--- config.mk ---
export PLATFORM = ihp-sg13g2
export DESIGN_NAME = wishbone_arbiter_flat
export DESIGN_NICKNAME = d
export VERILOG_FILES = /design/src/rtl/wishbone_arbiter_if.sv /design/src/rtl/wishbone_arbiter.sv /design/src/flat_wrapper.sv
export SDC_FILE = /design/constraint.sdc
export NUM_CORES = 1
export LEC_CHECK = 0
export BUFFER_PORTS_ARGS = -buffer_cell sg13g2_buf_2
export CORE_UTILIZATION = 41
export CTS_BUF_LIST = sg13g2_buf_2 sg13g2_buf_4 sg13g2_buf_8
export DETAILED_ROUTE_END_ITERATION = 8
export PLACE_DENSITY = 0.88
export SLEW_MARGIN = 20
export SYNTH_ARGS = -nofsm -noshare
export SYNTH_HDL_FRONTEND = slang
export SYNTH_SLANG_ARGS = --single-unit
--- constraint.sdc ---
create_clock -name clk -period 3.1 [get_ports clk]
set_clock_uncertainty 0.1 [all_clocks]
set_input_delay 0.465 -clock clk [delete_from_list [all_inputs] [get_ports clk]]
set_output_delay 0.465 -clock clk [all_outputs]
set_load 0.05 [all_outputs]
--- src/rtl/wishbone_arbiter_if.sv ---
// Wishbone bus bundle shared by the arbiter's master-facing and slave-facing ports.
// The arbiter uses the slave modport toward each master and the master modport toward memory.
interface wishbone_arbiter_if #(
  parameter int ADDR_W = 16,
  parameter int DATA_W = 8
);
  logic              cyc;
  logic              stb;
  logic              we;
  logic [ADDR_W-1:0] adr;
  logic [DATA_W-1:0] wdata;
  logic [DATA_W-1:0] rdata;
  logic              ack;
  logic              err;

  modport master (
    output cyc, stb, we, adr, wdata,
    input  rdata, ack, err
  );

  modport slave (
    input  cyc, stb, we, adr, wdata,
    output rdata, ack, err
  );
endinterface

--- src/rtl/wishbone_arbiter.sv ---
// Two-master round-robin Wishbone arbiter with a bus watchdog that errors out
// slave cycles which never acknowledge.
module wishbone_arbiter #(
  parameter int ADDR_W  = 16,
  parameter int DATA_W  = 8,
  parameter int TIMEOUT = 15
) (
  input  logic                  clk,
  input  logic                  reset,
  wishbone_arbiter_if.slave     m0,
  wishbone_arbiter_if.slave     m1,
  wishbone_arbiter_if.master    s,
  output logic [1:0]            gnt_o
);

  typedef enum logic [1:0] {
    IDLE = 2'd0,
    GNT0 = 2'd1,
    GNT1 = 2'd2
  } state_t;

  localparam logic [7:0] TIMEOUT_CNT = 8'(TIMEOUT);

  state_t     state;
  logic       last_gnt;
  logic [7:0] count;
  logic       own_cyc;
  logic       own_stb;
  logic       at_limit;
  logic       timeout;

  assign gnt_o    = {state == GNT1, state == GNT0};
  assign at_limit = (count == TIMEOUT_CNT);
  assign timeout  = own_stb & ~s.ack & at_limit;

  always_comb begin
    own_cyc = 1'b0;
    own_stb = 1'b0;
    case (state)
      GNT0: begin
        own_cyc = m0.cyc;
        own_stb = m0.stb;
      end
      GNT1: begin
        own_cyc = m1.cyc;
        own_stb = m1.stb;
      end
      default: ;
    endcase
  end

  always_comb begin
    s.cyc   = 1'b0;
    s.stb   = 1'b0;
    s.we    = 1'b0;
    s.adr   = {ADDR_W{1'b0}};
    s.wdata = {DATA_W{1'b0}};
    case (state)
      GNT0: begin
        s.cyc   = m0.cyc;
        s.stb   = m0.stb;
        s.we    = m0.we;
        s.adr   = m0.adr;
        s.wdata = m0.wdata;
      end
      GNT1: begin
        s.cyc   = m1.cyc;
        s.stb   = m1.stb;
        s.we    = m1.we;
        s.adr   = m1.adr;
        s.wdata = m1.wdata;
      end
      default: ;
    endcase
  end

  // A same-cycle ack always beats the watchdog, so err is masked by s.ack.
  always_comb begin
    m0.ack   = s.ack & gnt_o[0] & m0.stb;
    m1.ack   = s.ack & gnt_o[1] & m1.stb;
    m0.err   = gnt_o[0] & m0.stb & ~s.ack & at_limit;
    m1.err   = gnt_o[1] & m1.stb & ~s.ack & at_limit;
    m0.rdata = gnt_o[0] ? s.rdata : {DATA_W{1'b0}};
    m1.rdata = gnt_o[1] ? s.rdata : {DATA_W{1'b0}};
  end

  // Every ownership returns through IDLE, which guarantees the idle gap between owners.
  always_ff @(posedge clk) begin
    if (reset) begin
      state    <= IDLE;
      last_gnt <= 1'b1;
      count    <= 8'd0;
    end else begin
      case (state)
        IDLE: begin
          count <= 8'd0;
          if (m0.cyc && (!m1.cyc || last_gnt)) begin
            state    <= GNT0;
            last_gnt <= 1'b0;
          end else if (m1.cyc) begin
            state    <= GNT1;
            last_gnt <= 1'b1;
          end
        end
        default: begin
          if (!own_cyc || timeout) begin
            state <= IDLE;
            count <= 8'd0;
          end else if (own_stb && !s.ack) begin
            count <= count + 8'd1;
          end else begin
            count <= 8'd0;
          end
        end
      endcase
    end
  end

endmodule

--- src/flat_wrapper.sv ---
// flat-port wrapper written by rule: the top's interface ports become plain ports
module wishbone_arbiter_flat 
#(
  parameter int ADDR_W  = 16,
  parameter int DATA_W  = 8,
  parameter int TIMEOUT = 15
)
  (clk, reset, gnt_o, m0_cyc, m0_stb, m0_we, m0_adr, m0_wdata, m0_rdata, m0_ack, m0_err, m1_cyc, m1_stb, m1_we, m1_adr, m1_wdata, m1_rdata, m1_ack, m1_err, s_cyc, s_stb, s_we, s_adr, s_wdata, s_rdata, s_ack, s_err);
  wishbone_arbiter_if #(.ADDR_W(ADDR_W), .DATA_W(DATA_W)) m0_i ();
  wishbone_arbiter_if #(.ADDR_W(ADDR_W), .DATA_W(DATA_W)) m1_i ();
  wishbone_arbiter_if #(.ADDR_W(ADDR_W), .DATA_W(DATA_W)) s_i ();
  input  logic clk;
  input  logic reset;
  output logic [1:0] gnt_o;
  input wire logic [$bits(m0_i.cyc)-1:0] m0_cyc;
  input wire logic [$bits(m0_i.stb)-1:0] m0_stb;
  input wire logic [$bits(m0_i.we)-1:0] m0_we;
  input wire logic [$bits(m0_i.adr)-1:0] m0_adr;
  input wire logic [$bits(m0_i.wdata)-1:0] m0_wdata;
  output wire logic [$bits(m0_i.rdata)-1:0] m0_rdata;
  output wire logic [$bits(m0_i.ack)-1:0] m0_ack;
  output wire logic [$bits(m0_i.err)-1:0] m0_err;
  input wire logic [$bits(m1_i.cyc)-1:0] m1_cyc;
  input wire logic [$bits(m1_i.stb)-1:0] m1_stb;
  input wire logic [$bits(m1_i.we)-1:0] m1_we;
  input wire logic [$bits(m1_i.adr)-1:0] m1_adr;
  input wire logic [$bits(m1_i.wdata)-1:0] m1_wdata;
  output wire logic [$bits(m1_i.rdata)-1:0] m1_rdata;
  output wire logic [$bits(m1_i.ack)-1:0] m1_ack;
  output wire logic [$bits(m1_i.err)-1:0] m1_err;
  output wire logic [$bits(s_i.cyc)-1:0] s_cyc;
  output wire logic [$bits(s_i.stb)-1:0] s_stb;
  output wire logic [$bits(s_i.we)-1:0] s_we;
  output wire logic [$bits(s_i.adr)-1:0] s_adr;
  output wire logic [$bits(s_i.wdata)-1:0] s_wdata;
  input wire logic [$bits(s_i.rdata)-1:0] s_rdata;
  input wire logic [$bits(s_i.ack)-1:0] s_ack;
  input wire logic [$bits(s_i.err)-1:0] s_err;
  assign m0_i.cyc = m0_cyc;
  assign m0_i.stb = m0_stb;
  assign m0_i.we = m0_we;
  assign m0_i.adr = m0_adr;
  assign m0_i.wdata = m0_wdata;
  assign m0_rdata = m0_i.rdata;
  assign m0_ack = m0_i.ack;
  assign m0_err = m0_i.err;
  assign m1_i.cyc = m1_cyc;
  assign m1_i.stb = m1_stb;
  assign m1_i.we = m1_we;
  assign m1_i.adr = m1_adr;
  assign m1_i.wdata = m1_wdata;
  assign m1_rdata = m1_i.rdata;
  assign m1_ack = m1_i.ack;
  assign m1_err = m1_i.err;
  assign s_cyc = s_i.cyc;
  assign s_stb = s_i.stb;
  assign s_we = s_i.we;
  assign s_adr = s_i.adr;
  assign s_wdata = s_i.wdata;
  assign s_i.rdata = s_rdata;
  assign s_i.ack = s_ack;
  assign s_i.err = s_err;
  wishbone_arbiter #(.ADDR_W(ADDR_W), .DATA_W(DATA_W), .TIMEOUT(TIMEOUT)) u_core (.clk(clk), .reset(reset), .m0(m0_i), .m1(m1_i), .s(s_i), .gnt_o(gnt_o));
endmodule
* After elaboration in Yosys (flattened, before gate mapping)
Cells that the tools add are included.
** Cells by class
- $add $sub $neg :: 1
- Equality and inequality tests :: 4
- Muxes and demuxes :: 13
- Bitwise gates (word level) :: 14
- Reduce and logical (&&, ||, !) cells :: 13
** Operator list (number)
- 16-bit one-hot mux with 2 select lines :: 1
- 8-bit two-way mux :: 2
- 8-bit one-hot mux with 2 select lines :: 1
- 1-bit bitwise AND :: 12
- 8-bit by 1-bit adder with 8-bit output, second input constant :: 1
- 8-bit by 4-bit equality test with 1-bit output, second input constant :: 1
- 2-bit two-way mux :: 4
- 1-bit one-hot mux with 2 select lines :: 3
- 2-bit AND reduction :: 2
- 2-bit nonzero test :: 2
- 4-bit OR reduction :: 1
- 1-bit zero test :: 3
- 3-bit by 2-bit != test with 1-bit output, second input constant :: 1
- 2-bit by 1-bit equality test with 1-bit output, second input constant :: 1
- 2-bit equality test, second input constant :: 1
- 1-bit logical AND :: 2
- 2-bit zero test :: 1
- 1-bit logical OR :: 2
- 1-bit two-way mux :: 2
- 1-bit NOT :: 2
** Storage, ports and cells
- Register bits :: 11
- Input port bits :: 66
- Output and inout bits :: 49
- Word-level logic and storage cells :: 48

* Logic depth before layout (Yosys ltp)
Gate-level depths: netlist of the first run.
- Word-level depth :: 7
- Depth in mapped cells :: 6
- Gate-level depth less buffers :: 5

* Worst setup path after synthesis of the first run
Ideal clock, no wire load.
- Path type :: input to output
- From :: input m0_stb
- To :: output m0_err
- Arrival time :: 1.082 ns
- Data required time :: 2.535 ns
- Slack :: 1.453 ns
- Cell stages on the path :: 2
- Path buffers :: 0
- Cells stage by stage :: nand3b_1 > nor3_1
** Between the ends
- Cells in the longest elaborated chain, start to end :: 3
** Ends and longest elaborated chain
- start: declaration :: RTL line flat_wrapper.sv:16 : input wire logic [$bits(m0_i.stb)-1:0] m0_stb;
- 1-bit bitwise AND (3 in a row) :: RTL line wishbone_arbiter.sv:81 : m0.err = gnt_o[0] & m0.stb & ~s.ack & at_limit;
- end: declaration :: RTL line flat_wrapper.sv:22 : output wire logic [$bits(m0_i.err)-1:0] m0_err;
No other way between the ends.

* Worst setup path after layout of the first run
- From :: register u_core.state[0]
- To :: output s_adr[13]
** Between the ends
- Cells in the longest elaborated chain, start to end :: 2
- Elaborated cells between the ends (all ways) :: 3
- Classes of those cells :: 2 x eq/ne; 1 x mux
** Ends and longest elaborated chain
- start: declaration :: RTL line wishbone_arbiter.sv:24 : state_t state;
- start signal: assignment :: RTL line wishbone_arbiter.sv:90 : state <= IDLE;
- start signal: assignment :: RTL line wishbone_arbiter.sv:98 : state <= GNT0;
- start signal: assignment :: RTL line wishbone_arbiter.sv:101 : state <= GNT1;
- 2-bit equality test or 2-bit by 1-bit equality test with 1-bit output (tied branches) :: RTL line wishbone_arbiter.sv:58 : case (state)
- 16-bit one-hot mux with 2 select lines (*) :: RTL line wishbone_arbiter.sv:58
- end: declaration :: RTL line flat_wrapper.sv:34 : output wire logic [$bits(s_i.adr)-1:0] s_adr;
Every way passes the cells marked *; elsewhere a longest branch is shown, timed or not.

==> results of run 1 <==
-- cell usage after synthesis, types with 4 or more instances --
| cell type | number | area, um2 |
|---|---|---|
| sg13g2_nor4_1 | 4 | 43.5 |
| sg13g2_xor2_1 | 5 | 72.6 |
| sg13g2_and2_1 | 16 | 145 |
| sg13g2_nor2_2 | 8 | 87.1 |
| sg13g2_inv_1 | 27 | 147 |
| sg13g2_buf_1 | 7 | 50.8 |
| sg13g2_nand2_1 | 4 | 29.0 |
| sg13g2_nor2_1 | 5 | 36.3 |
| sg13g2_a22oi_1 | 25 | 271 |
| sg13g2_dfrbpq_1 | 11 | 539 |
-- worst max-delay path by stage --
stage | startpoint | endpoint | cells after the start
final | u_core.state[0]$_SDFFE_PP0P_ | s_adr[13] | 7
after global routing | u_core.state[1]$_SDFFE_PP0P_ | s_wdata[2] | 7
after CTS | u_core.state[0]$_SDFFE_PP0P_ | s_adr[13] | 7
after detailed placement | u_core.state[0]$_SDFFE_PP0P_ | s_adr[13] | 7
after global placement | u_core.state[0]$_SDFFE_PP0P_ | s_adr[13] | 7
after floorplan | m0_stb | m0_err | 2
-- cells by family after synthesis --
| family | Yosys count |
|---|---|
| xor+xnor | 7 |
| flops | 11 |
| other cells | 1 |
| compound gates | 30 |
| simple gates | 54 |
| buf+inv | 37 |
-- per-stage QoR --
| step | cell area (um2) | setup WS (ps) | hold slack, ps | utilization (%) |
|---|---|---|---|---|
| finish | 2850 | 1030 | 240 | 73.3 |
| global route | 2850 | 910 | 266 | 73.3 |
| CTS | 2850 | 1070 | 241 | 73.3 |
| detailed placement | 2820 | 1270 | 220 | 72.5 |
| global placement | 2820 | 1270 | 209 | 72.5 |
| floorplan | 1800 | 1450 | 188 | - |
-- state kept, by name, summed over array words and instances (netlist names) --
name             flops
u_core.count         8
u_core.state         2
u_core.last_gnt      1
-- metal layers --
layer   vias up  share of wire, %  global-route usage (%)
Metal5        -                 0                       0
Metal4        0               2.8                   0.200
Metal3       34                47                    13.6
Metal2      609                50                    22.1
Metal1      717                 -                       -
-- area by class of cell --
type	count	area (um2)
Multi-Input combinational cell	91	945
Tie cell	11	79.8
Timing Repair Buffer	123	1100
Clock buffer	3	27.2
Inverter	28	158
Clock inverter	1	5.44
Sequential cell	11	539
Fill cell	194	1040
-- power by group through the flow --
stage,Combinational (mW),Sequential (mW),Clock (mW)
finish,0.189,0.197,0.0473
global route,0.200,0.197,0.0561
CTS,0.188,0.197,0.0487
detailed placement,0.188,0.200,0
global placement,0.185,0.200,0
floorplan,0.117,0.199,0
-- worst max-delay path: stages (launching register included) --
cell	delay (ps)
sg13g2_dfrbpq_1	270
sg13g2_nor2b_1	310
sg13g2_buf_1	190
sg13g2_buf_1	150
sg13g2_buf_1	150
sg13g2_a22oi_1	90
sg13g2_inv_1	40
sg13g2_buf_2	150
==> metrics.txt, run 1 <==
# TYPE chip_impl_metric gauge
chip_impl_metric{name="clockPowerShare",unit="%"} 10.9
chip_impl_metric{name="viasPerCell",unit=""} 5.07
chip_impl_metric{name="grt_overflow_total",unit=""} 0
chip_impl_info{name="holdPathEnd",value="u_core.count[0]$_SDFF_PP0_"} 1
chip_impl_metric{name="sequentialPowerShare",unit="%"} 45.4
chip_impl_metric{name="cell_internal_pwr",unit="mW"} 0.279
chip_impl_metric{name="simple_gate_share_of_the_synthesized_area",unit="%"} 30.1
chip_impl_metric{name="metal4RoutedLength",unit="um"} 181
chip_impl_metric{name="drv_fanout",unit=""} 0
chip_impl_metric{name="place.gp.congestion",unit=""} 0.485
chip_impl_metric{name="clkSlewWorstSetupHoldPaths",unit="ps"} 60
chip_impl_metric{name="layout_min_cycle_time",unit="ps"} 2070
chip_impl_info{name="cts_tree",value="done"} 1
chip_impl_metric{name="synth.area.mux_share",unit="%"} 0
chip_impl_info{name="critical_path.reg2reg.endpoint",value="u_core.count[4]$_SDFF_PP0_"} 1
chip_impl_metric{name="leakage_power_summed_over_all_cells",unit="nW"} 83.8
chip_impl_metric{name="synth_compound_area_share",unit="%"} 18.8
chip_impl_info{name="timing.hold.worst.class",value="flop to flop"} 1
chip_impl_metric{name="finalSetupViolCount",unit=""} 0
chip_impl_metric{name="layout-drive-gt1-share",unit="%"} 47.4
chip_impl_metric{name="setup-tns-final",unit="ps"} 0
chip_impl_metric{name="io-pin-count",unit=""} 115
chip_impl_metric{name="power_switching",unit="mW"} 0.155
chip_impl_metric{name="cts-buffers-inserted",unit=""} 3
chip_impl_metric{name="die-width",unit="um"} 99.8
chip_impl_metric{name="power_switching_share",unit="%"} 35.7
chip_impl_info{name="root_buffer",value="sg13g2_buf_2"} 1
chip_impl_metric{name="synthesis.area",unit="mm2"} 0.00172
chip_impl_metric{name="ff2ff_setup_slack",unit="ps"} 1590
chip_impl_metric{name="overall_die_area",unit="mm2"} 0.00997
chip_impl_metric{name="detailedRoute.firstPassIterationCount",unit=""} 4
chip_impl_metric{name="cp_max_fo",unit=""} 8
chip_impl_metric{name="pwr_density_cell",unit="mW/mm2"} 152
chip_impl_metric{name="drtAntennaViolNets",unit=""} 0
chip_impl_info{name="criticalPathCategory",value="flop to output port"} 1
chip_impl_info{name="run_status",value="finished, final reports clean"} 1
chip_impl_info{name="worst_hold_startpoint",value="u_core.count[0]$_SDFF_PP0_"} 1
chip_impl_metric{name="fp.dieH",unit="um"} 99.8
chip_impl_metric{name="synth.avg_cell_area",unit="um2"} 12.3
chip_impl_metric{name="htree_num_levels",unit=""} 1
chip_impl_metric{name="cts.repair_timing.setup_buffer_count",unit=""} 0
chip_impl_metric{name="first_iter_violations",unit=""} 103
chip_impl_metric{name="dp.final_hpwl",unit="um"} 5890
chip_impl_metric{name="netlist_instances",unit=""} 140
chip_impl_metric{name="cts.sinks",unit=""} 11
chip_impl_metric{name="power.share.combinational",unit="%"} 43.7
chip_impl_metric{name="yosysSeqAreaShare",unit="%"} 31.3
chip_impl_metric{name="drv_slew",unit=""} 0
chip_impl_metric{name="tapCellCount",unit=""} 0
chip_impl_metric{name="grt_pass1_vias",unit=""} 1334
chip_impl_metric{name="hold-path-cell-count",unit=""} 1
chip_impl_metric{name="drt_drc_violations_left",unit=""} 0
chip_impl_metric{name="synth_xor_area_share",unit="%"} 5.90
chip_impl_metric{name="place.port_buffers",unit=""} 113
chip_impl_metric{name="grtUsageTotal",unit="%"} 8.69
chip_impl_metric{name="syn2layout_area_growth",unit="%"} 65.5
chip_impl_metric{name="number_of_antenna_violations_at_the_first_check_in_global_routing",unit=""} 0
chip_impl_metric{name="wire_per_inst",unit="um"} 24.5
chip_impl_metric{name="holdBufCountCts",unit=""} 0
chip_impl_metric{name="finalHoldViolCount",unit=""} 0
chip_impl_metric{name="synth.ff_latch_count",unit=""} 11
chip_impl_metric{name="routed_wirelength",unit="um"} 6570
chip_impl_metric{name="drt-metal2-wl",unit="um"} 3310
chip_impl_metric{name="clock_network_latency_to_the_later_pin_of_the_worst_skew_pair",unit="ps"} 160
chip_impl_info{name="dominant_combinational_cell_family_by_area_after_synthesis",value="simple AND/OR/NAND/NOR gates"} 1
chip_impl_info{name="yosys_most_used_dff",value="sg13g2_dfrbpq_1"} 1
chip_impl_metric{name="grt_max_degree",unit=""} 9
chip_impl_metric{name="fin_cells",unit=""} 268
chip_impl_metric{name="fin_total_pwr",unit="mW"} 0.434
chip_impl_metric{name="worst_path_arrival_time",unit="ps"} 1500
chip_impl_metric{name="post-route-period-util",unit="%"} 66.7
chip_impl_metric{name="yosysWarnings",unit=""} 1
chip_impl_metric{name="initial_util",unit="%"} 44.3
chip_impl_metric{name="rows",unit=""} 16
chip_impl_info{name="setup.worst_path.start_class",value="flop"} 1
chip_impl_info{name="mostFrequentLayoutCell",value="sg13g2_buf_2"} 1
chip_impl_metric{name="post-place-cells",unit=""} 264
chip_impl_metric{name="fmax",unit="MHz"} 484
chip_impl_info{name="rsz0062_at_grt",value="false"} 1
chip_impl_info{name="worst_setup_path_end_kind",value="output port"} 1
chip_impl_info{name="reg2reg_from",value="u_core.state[1]$_SDFFE_PP0P_"} 1
chip_impl_metric{name="via_count",unit=""} 1360
chip_impl_metric{name="r2r_cells",unit=""} 5
chip_impl_metric{name="cp.required",unit="ps"} 2530
chip_impl_metric{name="timing.max_slew.rel_slack",unit="%"} 74.3
chip_impl_metric{name="post_cts_resize_count",unit=""} 0
chip_impl_metric{name="clockBufferDepth",unit=""} 2
chip_impl_metric{name="metal3_length",unit="um"} 3080
chip_impl_metric{name="vdd_ir_drop_max",unit="uV"} 1550
chip_impl_metric{name="nets",unit=""} 335
chip_impl_metric{name="max_cap_violations",unit=""} 0
chip_impl_metric{name="post_synth_num_cell_types",unit=""} 26
chip_impl_metric{name="first_pass_grt_wire_length",unit="um"} 9410
chip_impl_metric{name="worst_pin_slew",unit="ps"} 643
chip_impl_metric{name="diodes",unit=""} 0
chip_impl_info{name="most-common-layout-cells",value="sg13g2_buf_2 (116), sg13g2_inv_1 (28), sg13g2_a22oi_1 (25), sg13g2_and2_1 (16)"} 1
chip_impl_metric{name="placeableCoreArea",unit="mm2"} 0.00389
No activity file was read; power rests on OpenSTA's default activity.
==> inputs of run 2 (changes only) <==
- CORE_UTILIZATION: 41 -> 38
- PLACE_DENSITY: 0.88 -> 0.82
- clock period: 3.1 -> 2.11 ns (I/O delays scaled with it)
==> run 2 against run 1 <==
Effect of this change: worst hold slack got worse by 39 ps; non-clock buffer count increased by 2; first-iteration DRC count decreased by 36%; combinational power increased by 48%; sequential share of layout area decreased by 0.11 points; core utilization decreased by 6.4 points; count of clock-buffer cells in the layout unchanged; clock power increased by 53%; critical path type unchanged.
==> metrics.txt, run 2 (same netlist as run 1, synthesis figures left out) <==
# TYPE chip_impl_metric gauge
chip_impl_metric{name="initial_util",unit="%"} 40.2
chip_impl_metric{name="clkSlewWorstSetupHoldPaths",unit="ps"} 70
chip_impl_metric{name="dp.final_hpwl",unit="um"} 6080
chip_impl_metric{name="multi_input_comb_area",unit="um2"} 945
chip_impl_metric{name="htree_num_levels",unit=""} 1
chip_impl_metric{name="fin_cells",unit=""} 270
chip_impl_metric{name="via_count",unit=""} 1358
chip_impl_metric{name="rows",unit=""} 17
chip_impl_metric{name="grtUsageTotal",unit="%"} 8.59
chip_impl_metric{name="grt_overflow_total",unit=""} 0
chip_impl_info{name="most-common-layout-cells",value="sg13g2_buf_2 (117), sg13g2_inv_1 (28), sg13g2_a22oi_1 (25), sg13g2_and2_1 (16)"} 1
chip_impl_info{name="holdPathEnd",value="u_core.state[0]$_SDFFE_PP0P_"} 1
chip_impl_info{name="top_regs",value="u_core.count (8), u_core.state (2), u_core.last_gnt (1)"} 1
chip_impl_metric{name="cts.repair_timing.setup_buffer_count",unit=""} 0
chip_impl_metric{name="post-route-period-util",unit="%"} 84.8
chip_impl_metric{name="clockBufferDepth",unit=""} 2
chip_impl_metric{name="post-place-cells",unit=""} 266
chip_impl_metric{name="io-pin-count",unit=""} 115
chip_impl_metric{name="r2r_cells",unit=""} 5
chip_impl_metric{name="diodes",unit=""} 0
chip_impl_metric{name="viasPerCell",unit=""} 5.03
chip_impl_metric{name="syn2layout_area_growth",unit="%"} 66.4
chip_impl_metric{name="pwr_density_cell",unit="mW/mm2"} 223
chip_impl_metric{name="placeableCoreArea",unit="mm2"} 0.00429
chip_impl_info{name="critical_path.reg2reg.endpoint",value="u_core.count[4]$_SDFF_PP0_"} 1
chip_impl_metric{name="grt_max_degree",unit=""} 9
chip_impl_metric{name="fp.dieH",unit="um"} 102
chip_impl_metric{name="drv_fanout",unit=""} 0
chip_impl_metric{name="nets",unit=""} 337
chip_impl_info{name="root_buffer",value="sg13g2_buf_2"} 1
chip_impl_metric{name="cp_max_fo",unit=""} 8
chip_impl_metric{name="fmax",unit="MHz"} 559
chip_impl_metric{name="drt_drc_violations_left",unit=""} 0
chip_impl_metric{name="tapCellCount",unit=""} 0
chip_impl_metric{name="overall_die_area",unit="mm2"} 0.0105
chip_impl_metric{name="hold-path-cell-count",unit=""} 2
chip_impl_info{name="registers.top_by_ff_count",value="u_core.count"} 1
chip_impl_info{name="worst_hold_startpoint",value="reset"} 1
chip_impl_metric{name="layout-drive-gt1-share",unit="%"} 47.4
chip_impl_metric{name="ff2ff_setup_slack",unit="ps"} 860
chip_impl_metric{name="cts-buffers-inserted",unit=""} 3
chip_impl_metric{name="timing.max_slew.rel_slack",unit="%"} 89.2
chip_impl_metric{name="cts.sinks",unit=""} 11
chip_impl_info{name="run_status",value="finished, final reports clean"} 1
chip_impl_metric{name="layout_min_cycle_time",unit="ps"} 1790
chip_impl_metric{name="finalHoldViolCount",unit=""} 0
chip_impl_metric{name="post_cts_resize_count",unit=""} 0
chip_impl_metric{name="number_of_antenna_violations_at_the_first_check_in_global_routing",unit=""} 0
chip_impl_info{name="rsz0062_at_grt",value="false"} 1
chip_impl_metric{name="number_of_fill_cells",unit=""} 253
chip_impl_info{name="cts_tree",value="done"} 1
chip_impl_metric{name="first_pass_grt_wire_length",unit="um"} 9960
chip_impl_metric{name="grt_pass1_vias",unit=""} 1303
chip_impl_info{name="worst_setup_path_end_kind",value="output port"} 1
chip_impl_metric{name="wire_per_inst",unit="um"} 25.0
chip_impl_metric{name="worst_path_arrival_time",unit="ps"} 1370
chip_impl_metric{name="first_iter_violations",unit=""} 66
chip_impl_info{name="reg2reg_from",value="u_core.count[0]$_SDFF_PP0_"} 1
chip_impl_metric{name="fin_total_pwr",unit="mW"} 0.640
chip_impl_info{name="mostFrequentLayoutCell",value="sg13g2_buf_2"} 1
chip_impl_metric{name="max_reg_flops",unit=""} 8
chip_impl_metric{name="drtAntennaViolNets",unit=""} 0
chip_impl_metric{name="detailedRoute.firstPassIterationCount",unit=""} 4
chip_impl_info{name="criticalPathCategory",value="flop to output port"} 1
chip_impl_metric{name="regArea",unit="um2"} 539
chip_impl_metric{name="leakage_power_summed_over_all_cells",unit="nW"} 103
chip_impl_metric{name="routed_wirelength",unit="um"} 6750
chip_impl_metric{name="max_cap_violations",unit=""} 0
chip_impl_metric{name="worst_pin_slew",unit="ps"} 272
chip_impl_info{name="setup.worst_path.start_class",value="flop"} 1
chip_impl_metric{name="die-width",unit="um"} 102
chip_impl_metric{name="clock_network_latency_to_the_later_pin_of_the_worst_skew_pair",unit="ps"} 160
chip_impl_metric{name="place.port_buffers",unit=""} 113
chip_impl_metric{name="cp.required",unit="ps"} 1690
chip_impl_metric{name="drv_slew",unit=""} 0
chip_impl_metric{name="vdd_ir_drop_max",unit="uV"} 2430
chip_impl_metric{name="holdBufCountCts",unit=""} 0
chip_impl_metric{name="finalSetupViolCount",unit=""} 0
chip_impl_info{name="timing.hold.worst.class",value="input port to flop"} 1
chip_impl_metric{name="setup-tns-final",unit="ps"} 0
chip_impl_metric{name="place.gp.congestion",unit=""} 0.679
-- run 2: changes by cell type in the layout (fill, tap and decap cells not counted), sizes merged --
cell  before  now
buf      126  128
-- run 2: how the worst max path moves through the flow --
stage | start | slack [ps] | to | depth (start not counted)
after detailed placement | u_core.state[0]$_SDFFE_PP0P_ | 540 | s_adr[15] | 6
after floorplan | u_core.count[0]$_SDFF_PP0_ | 620 | m0_err | 3
after CTS | u_core.state[0]$_SDFFE_PP0P_ | 340 | s_adr[15] | 6
after global placement | u_core.state[0]$_SDFFE_PP0P_ | 560 | s_wdata[7] | 6
after global routing | u_core.state[0]$_SDFFE_PP0P_ | 170 | s_adr[15] | 6
final | u_core.state[0]$_SDFFE_PP0P_ | 320 | s_adr[15] | 6
-- run 2: per-stage QoR --
stage / area (um2) / hold slack (ps) / utilization, % / setup WS (ps)
6_report: 2870 / 200 / 66.9 / 320
5_1_grt: 2870 / 193 / 66.9 / 166
4_1_cts: 2870 / 200 / 66.9 / 339
3_5_place_dp: 2840 / 217 / 66.1 / 541
3_3_place_gp: 2840 / 210 / 66.1 / 564
2_1_floorplan: 1800 / 188 / - / 619
-- run 2: where the power goes --
| part | internal (mW) | switching (mW) |
|---|---|---|
| Sequential | 0.284 | 0.00454 |
| Combinational | 0.0957 | 0.183 |
| Clock | 0.0298 | 0.0423 |
-- run 2: worst max-delay path: stages (launching register included) --
cell             delay [ps]
sg13g2_dfrbpq_1         260
sg13g2_nor2b_1          290
sg13g2_buf_2            190
sg13g2_buf_1            170
sg13g2_a22oi_1          100
sg13g2_inv_1             40
sg13g2_buf_2            140
-- run 2: per-layer routing --
layer	track usage, %	wire length [um]
Metal2	21.6	3580
Metal3	13.8	3050
Metal4	0	114
Metal5	0	0
-- run 2: cell type report --
cell class | instances | share of cell area (%)
repair buffers | 125 | 38.8
clock inverters | 1 | 0.190
clock buffers | 3 | 0.949
inverters | 28 | 5.50
multi-input cells | 91 | 33.0
flip-flops and latches | 11 | 18.8
tie cells | 11 | 2.78
==> inputs of run 3 (changes only) <==
- clock period: 2.11 -> 1.85 ns (I/O delays scaled with it)
==> run 3 against run 2 <==
Effect of this change: combinational power is 14% higher; count of clock-buffer cells in the layout did not move; via count down 1.3%; sequential share of layout area about the same; clock power is 14% higher; sequential power up 14%; register-to-register slack lost 260 ps; wire length decreased by 1.6%; sequential cell count stayed put; worst hold slack lost 40 ps.
==> metrics.txt, run 3 (same netlist as run 1, synthesis figures left out) <==
# TYPE chip_impl_metric gauge
chip_impl_metric{name="vdd_ir_drop_max",unit="uV"} 1670
chip_impl_metric{name="final_util",unit="%"} 67.0
chip_impl_metric{name="wire_per_inst",unit="um"} 24.5
chip_impl_metric{name="cts.repair_timing.setup_buffer_count",unit=""} 0
chip_impl_metric{name="worst_path_arrival_time",unit="ps"} 1300
chip_impl_metric{name="die-width",unit="um"} 102
chip_impl_metric{name="drtAntennaViolNets",unit=""} 0
chip_impl_metric{name="io-pin-count",unit=""} 115
chip_impl_metric{name="cp_max_fo",unit=""} 8
chip_impl_metric{name="cts.sinks",unit=""} 11
chip_impl_metric{name="layout-drive-gt1-share",unit="%"} 46.9
chip_impl_metric{name="tapCellCount",unit=""} 0
chip_impl_info{name="mostFrequentLayoutCell",value="sg13g2_buf_2"} 1
chip_impl_metric{name="hold-path-cell-count",unit=""} 2
chip_impl_info{name="run_status",value="finished, final reports clean"} 1
chip_impl_metric{name="drt_drc_violations_left",unit=""} 0
chip_impl_metric{name="place.gp.congestion",unit=""} 0.666
chip_impl_metric{name="via_count",unit=""} 1341
chip_impl_info{name="slowest_stage",value="sg13g2_nor2b_1"} 1
chip_impl_metric{name="overall_die_area",unit="mm2"} 0.0105
chip_impl_info{name="critical_path.top_delay_family",value="buffers and inverters"} 1
chip_impl_metric{name="timing.max_slew.rel_slack",unit="%"} 89.1
chip_impl_info{name="timing.hold.worst.class",value="input port to flop"} 1
chip_impl_metric{name="nets",unit=""} 338
chip_impl_metric{name="worst_pin_slew",unit="ps"} 273
chip_impl_metric{name="initial_util",unit="%"} 40.2
chip_impl_metric{name="fin_cells",unit=""} 271
chip_impl_metric{name="fmax",unit="MHz"} 597
chip_impl_metric{name="fin_total_pwr",unit="mW"} 0.729
chip_impl_metric{name="post-route-period-util",unit="%"} 90.6
chip_impl_metric{name="grt_max_degree",unit=""} 9
chip_impl_info{name="holdPathEnd",value="u_core.state[0]$_SDFFE_PP0P_"} 1
chip_impl_info{name="cts_tree",value="done"} 1
chip_impl_metric{name="worstPathBufferInverterCount",unit=""} 4
chip_impl_metric{name="first_pass_grt_wire_length",unit="um"} 9840
chip_impl_metric{name="drv_fanout",unit=""} 0
chip_impl_metric{name="placeableCoreArea",unit="mm2"} 0.00429
chip_impl_metric{name="holdBufCountCts",unit=""} 0
chip_impl_metric{name="htree_num_levels",unit=""} 1
chip_impl_metric{name="ff2ff_setup_slack",unit="ps"} 600
chip_impl_metric{name="finalHoldViolCount",unit=""} 0
chip_impl_metric{name="leakage_power_summed_over_all_cells",unit="nW"} 104
chip_impl_metric{name="cp_slowest_stage_delay",unit="ps"} 270
chip_impl_metric{name="pwr_density_cell",unit="mW/mm2"} 254
chip_impl_metric{name="drv_slew",unit=""} 0
chip_impl_metric{name="max_reg_flops",unit=""} 8
chip_impl_info{name="critPathMostFrequentCell",value="sg13g2_buf_1"} 1
chip_impl_metric{name="dpl-instance-area",unit="mm2"} 0.00284
chip_impl_info{name="worst_setup_path_end_kind",value="output port"} 1
chip_impl_metric{name="place.port_buffers",unit=""} 113
chip_impl_metric{name="grtUsageTotal",unit="%"} 8.47
chip_impl_info{name="top_regs",value="u_core.count (8), u_core.state (2), u_core.last_gnt (1)"} 1
chip_impl_metric{name="routed_wirelength",unit="um"} 6640
chip_impl_metric{name="finalSetupViolCount",unit=""} 0
chip_impl_info{name="rsz0062_at_grt",value="false"} 1
chip_impl_metric{name="clkSlewWorstSetupHoldPaths",unit="ps"} 70
chip_impl_metric{name="number_of_fill_cells",unit=""} 244
chip_impl_metric{name="max_cap_violations",unit=""} 0
chip_impl_metric{name="cts-buffers-inserted",unit=""} 3
chip_impl_info{name="criticalPathCategory",value="flop to output port"} 1
chip_impl_metric{name="rows",unit=""} 17
chip_impl_metric{name="finish.instance_area",unit="mm2"} 0.00287
chip_impl_info{name="most-common-layout-cells",value="sg13g2_buf_2 (116), sg13g2_inv_1 (28), sg13g2_a22oi_1 (25), sg13g2_and2_1 (16), sg13g2_buf_1 (13)"} 1
chip_impl_metric{name="first_iter_violations",unit=""} 62
chip_impl_metric{name="diodes",unit=""} 0
chip_impl_metric{name="grt_overflow_total",unit=""} 0
chip_impl_metric{name="depth_of_the_critical_timing_path_with_buffers_and_inverters_included",unit=""} 6
chip_impl_info{name="setup.worst_path.start_class",value="flop"} 1
chip_impl_metric{name="grt_pass1_vias",unit=""} 1275
chip_impl_metric{name="fp.dieH",unit="um"} 102
chip_impl_metric{name="syn2layout_area_growth",unit="%"} 66.7
chip_impl_metric{name="cp.required",unit="ps"} 1470
chip_impl_metric{name="dp.final_hpwl",unit="um"} 6010
chip_impl_metric{name="post_cts_resize_count",unit=""} 0
chip_impl_metric{name="detailedRoute.firstPassIterationCount",unit=""} 4
chip_impl_info{name="critical_path.reg2reg.endpoint",value="u_core.count[7]$_SDFF_PP0_"} 1
chip_impl_info{name="registers.top_by_ff_count",value="u_core.count"} 1
chip_impl_metric{name="setup-tns-final",unit="ps"} 0
chip_impl_metric{name="clock_network_latency_to_the_later_pin_of_the_worst_skew_pair",unit="ps"} 160
chip_impl_metric{name="post-place-cells",unit=""} 267
chip_impl_metric{name="viasPerCell",unit=""} 4.95
chip_impl_metric{name="number_of_antenna_violations_at_the_first_check_in_global_routing",unit=""} 0
chip_impl_metric{name="layout_min_cycle_time",unit="ps"} 1680
chip_impl_metric{name="r2r_cells",unit=""} 5
chip_impl_info{name="reg2reg_from",value="u_core.count[0]$_SDFF_PP0_"} 1
chip_impl_metric{name="clockBufferDepth",unit=""} 2
chip_impl_info{name="worstPathCellList",value="nor2b_1 -> buf_1 -> buf_1 -> a22oi_1 -> inv_1 -> buf_2"} 1
chip_impl_info{name="root_buffer",value="sg13g2_buf_2"} 1
chip_impl_info{name="worst_hold_startpoint",value="reset"} 1
[run 3: area by class of cell]
type	count	area (um2)	share of cell area (%)
Sequential cell	11	539	18.8
Clock buffer	3	27.2	0.947
Tie cell	11	79.8	2.78
Multi-Input combinational cell	91	945	32.9
Timing Repair Buffer	126	1120	39.0
Clock inverter	1	5.44	0.189
Inverter	28	158	5.49
[run 3: worst max path at each step]
stage                                             from    endpoint  slack [ps]
after global placement    u_core.state[0]$_SDFFE_PP0P_  s_wdata[4]         400
after CTS                 u_core.state[0]$_SDFFE_PP0P_  s_wdata[1]         170
after detailed placement  u_core.state[0]$_SDFFE_PP0P_  s_wdata[1]         380
after global routing      u_core.state[0]$_SDFFE_PP0P_  s_wdata[6]          50
after floorplan             u_core.count[0]$_SDFF_PP0_      m0_err         400
final                     u_core.state[0]$_SDFFE_PP0P_  s_wdata[1]         170
[run 3: report_power, final]
part	total (mW)	internal, mW	switching, mW
clock network	0.0826	0.0340	0.0486
logic	0.317	0.109	0.208
registers	0.330	0.324	0.00516
[run 3: metrics by stage]
step                      setup slack, ps  hold WS [ps]
after floorplan                       398           188
after global placement                395           210
after detailed placement              375           214
after CTS                             173           164
after global routing                 51.0           150
final                                 174           160
[run 3: worst register-to-register path, delay by kind of cell, from the launching register on]
family                 cells  stage delay [ps]
buffers and inverters      1              230
and+or+nand+nor            4              550
DFF                        1              250
[run 3: metal layers]
metal,wire length [um],track usage [%],vias to the layer above
Metal5,0,0,-
Metal4,70,0,0
Metal3,3030,13.6,21
Metal2,3540,21.3,594
Metal1,-,-,726
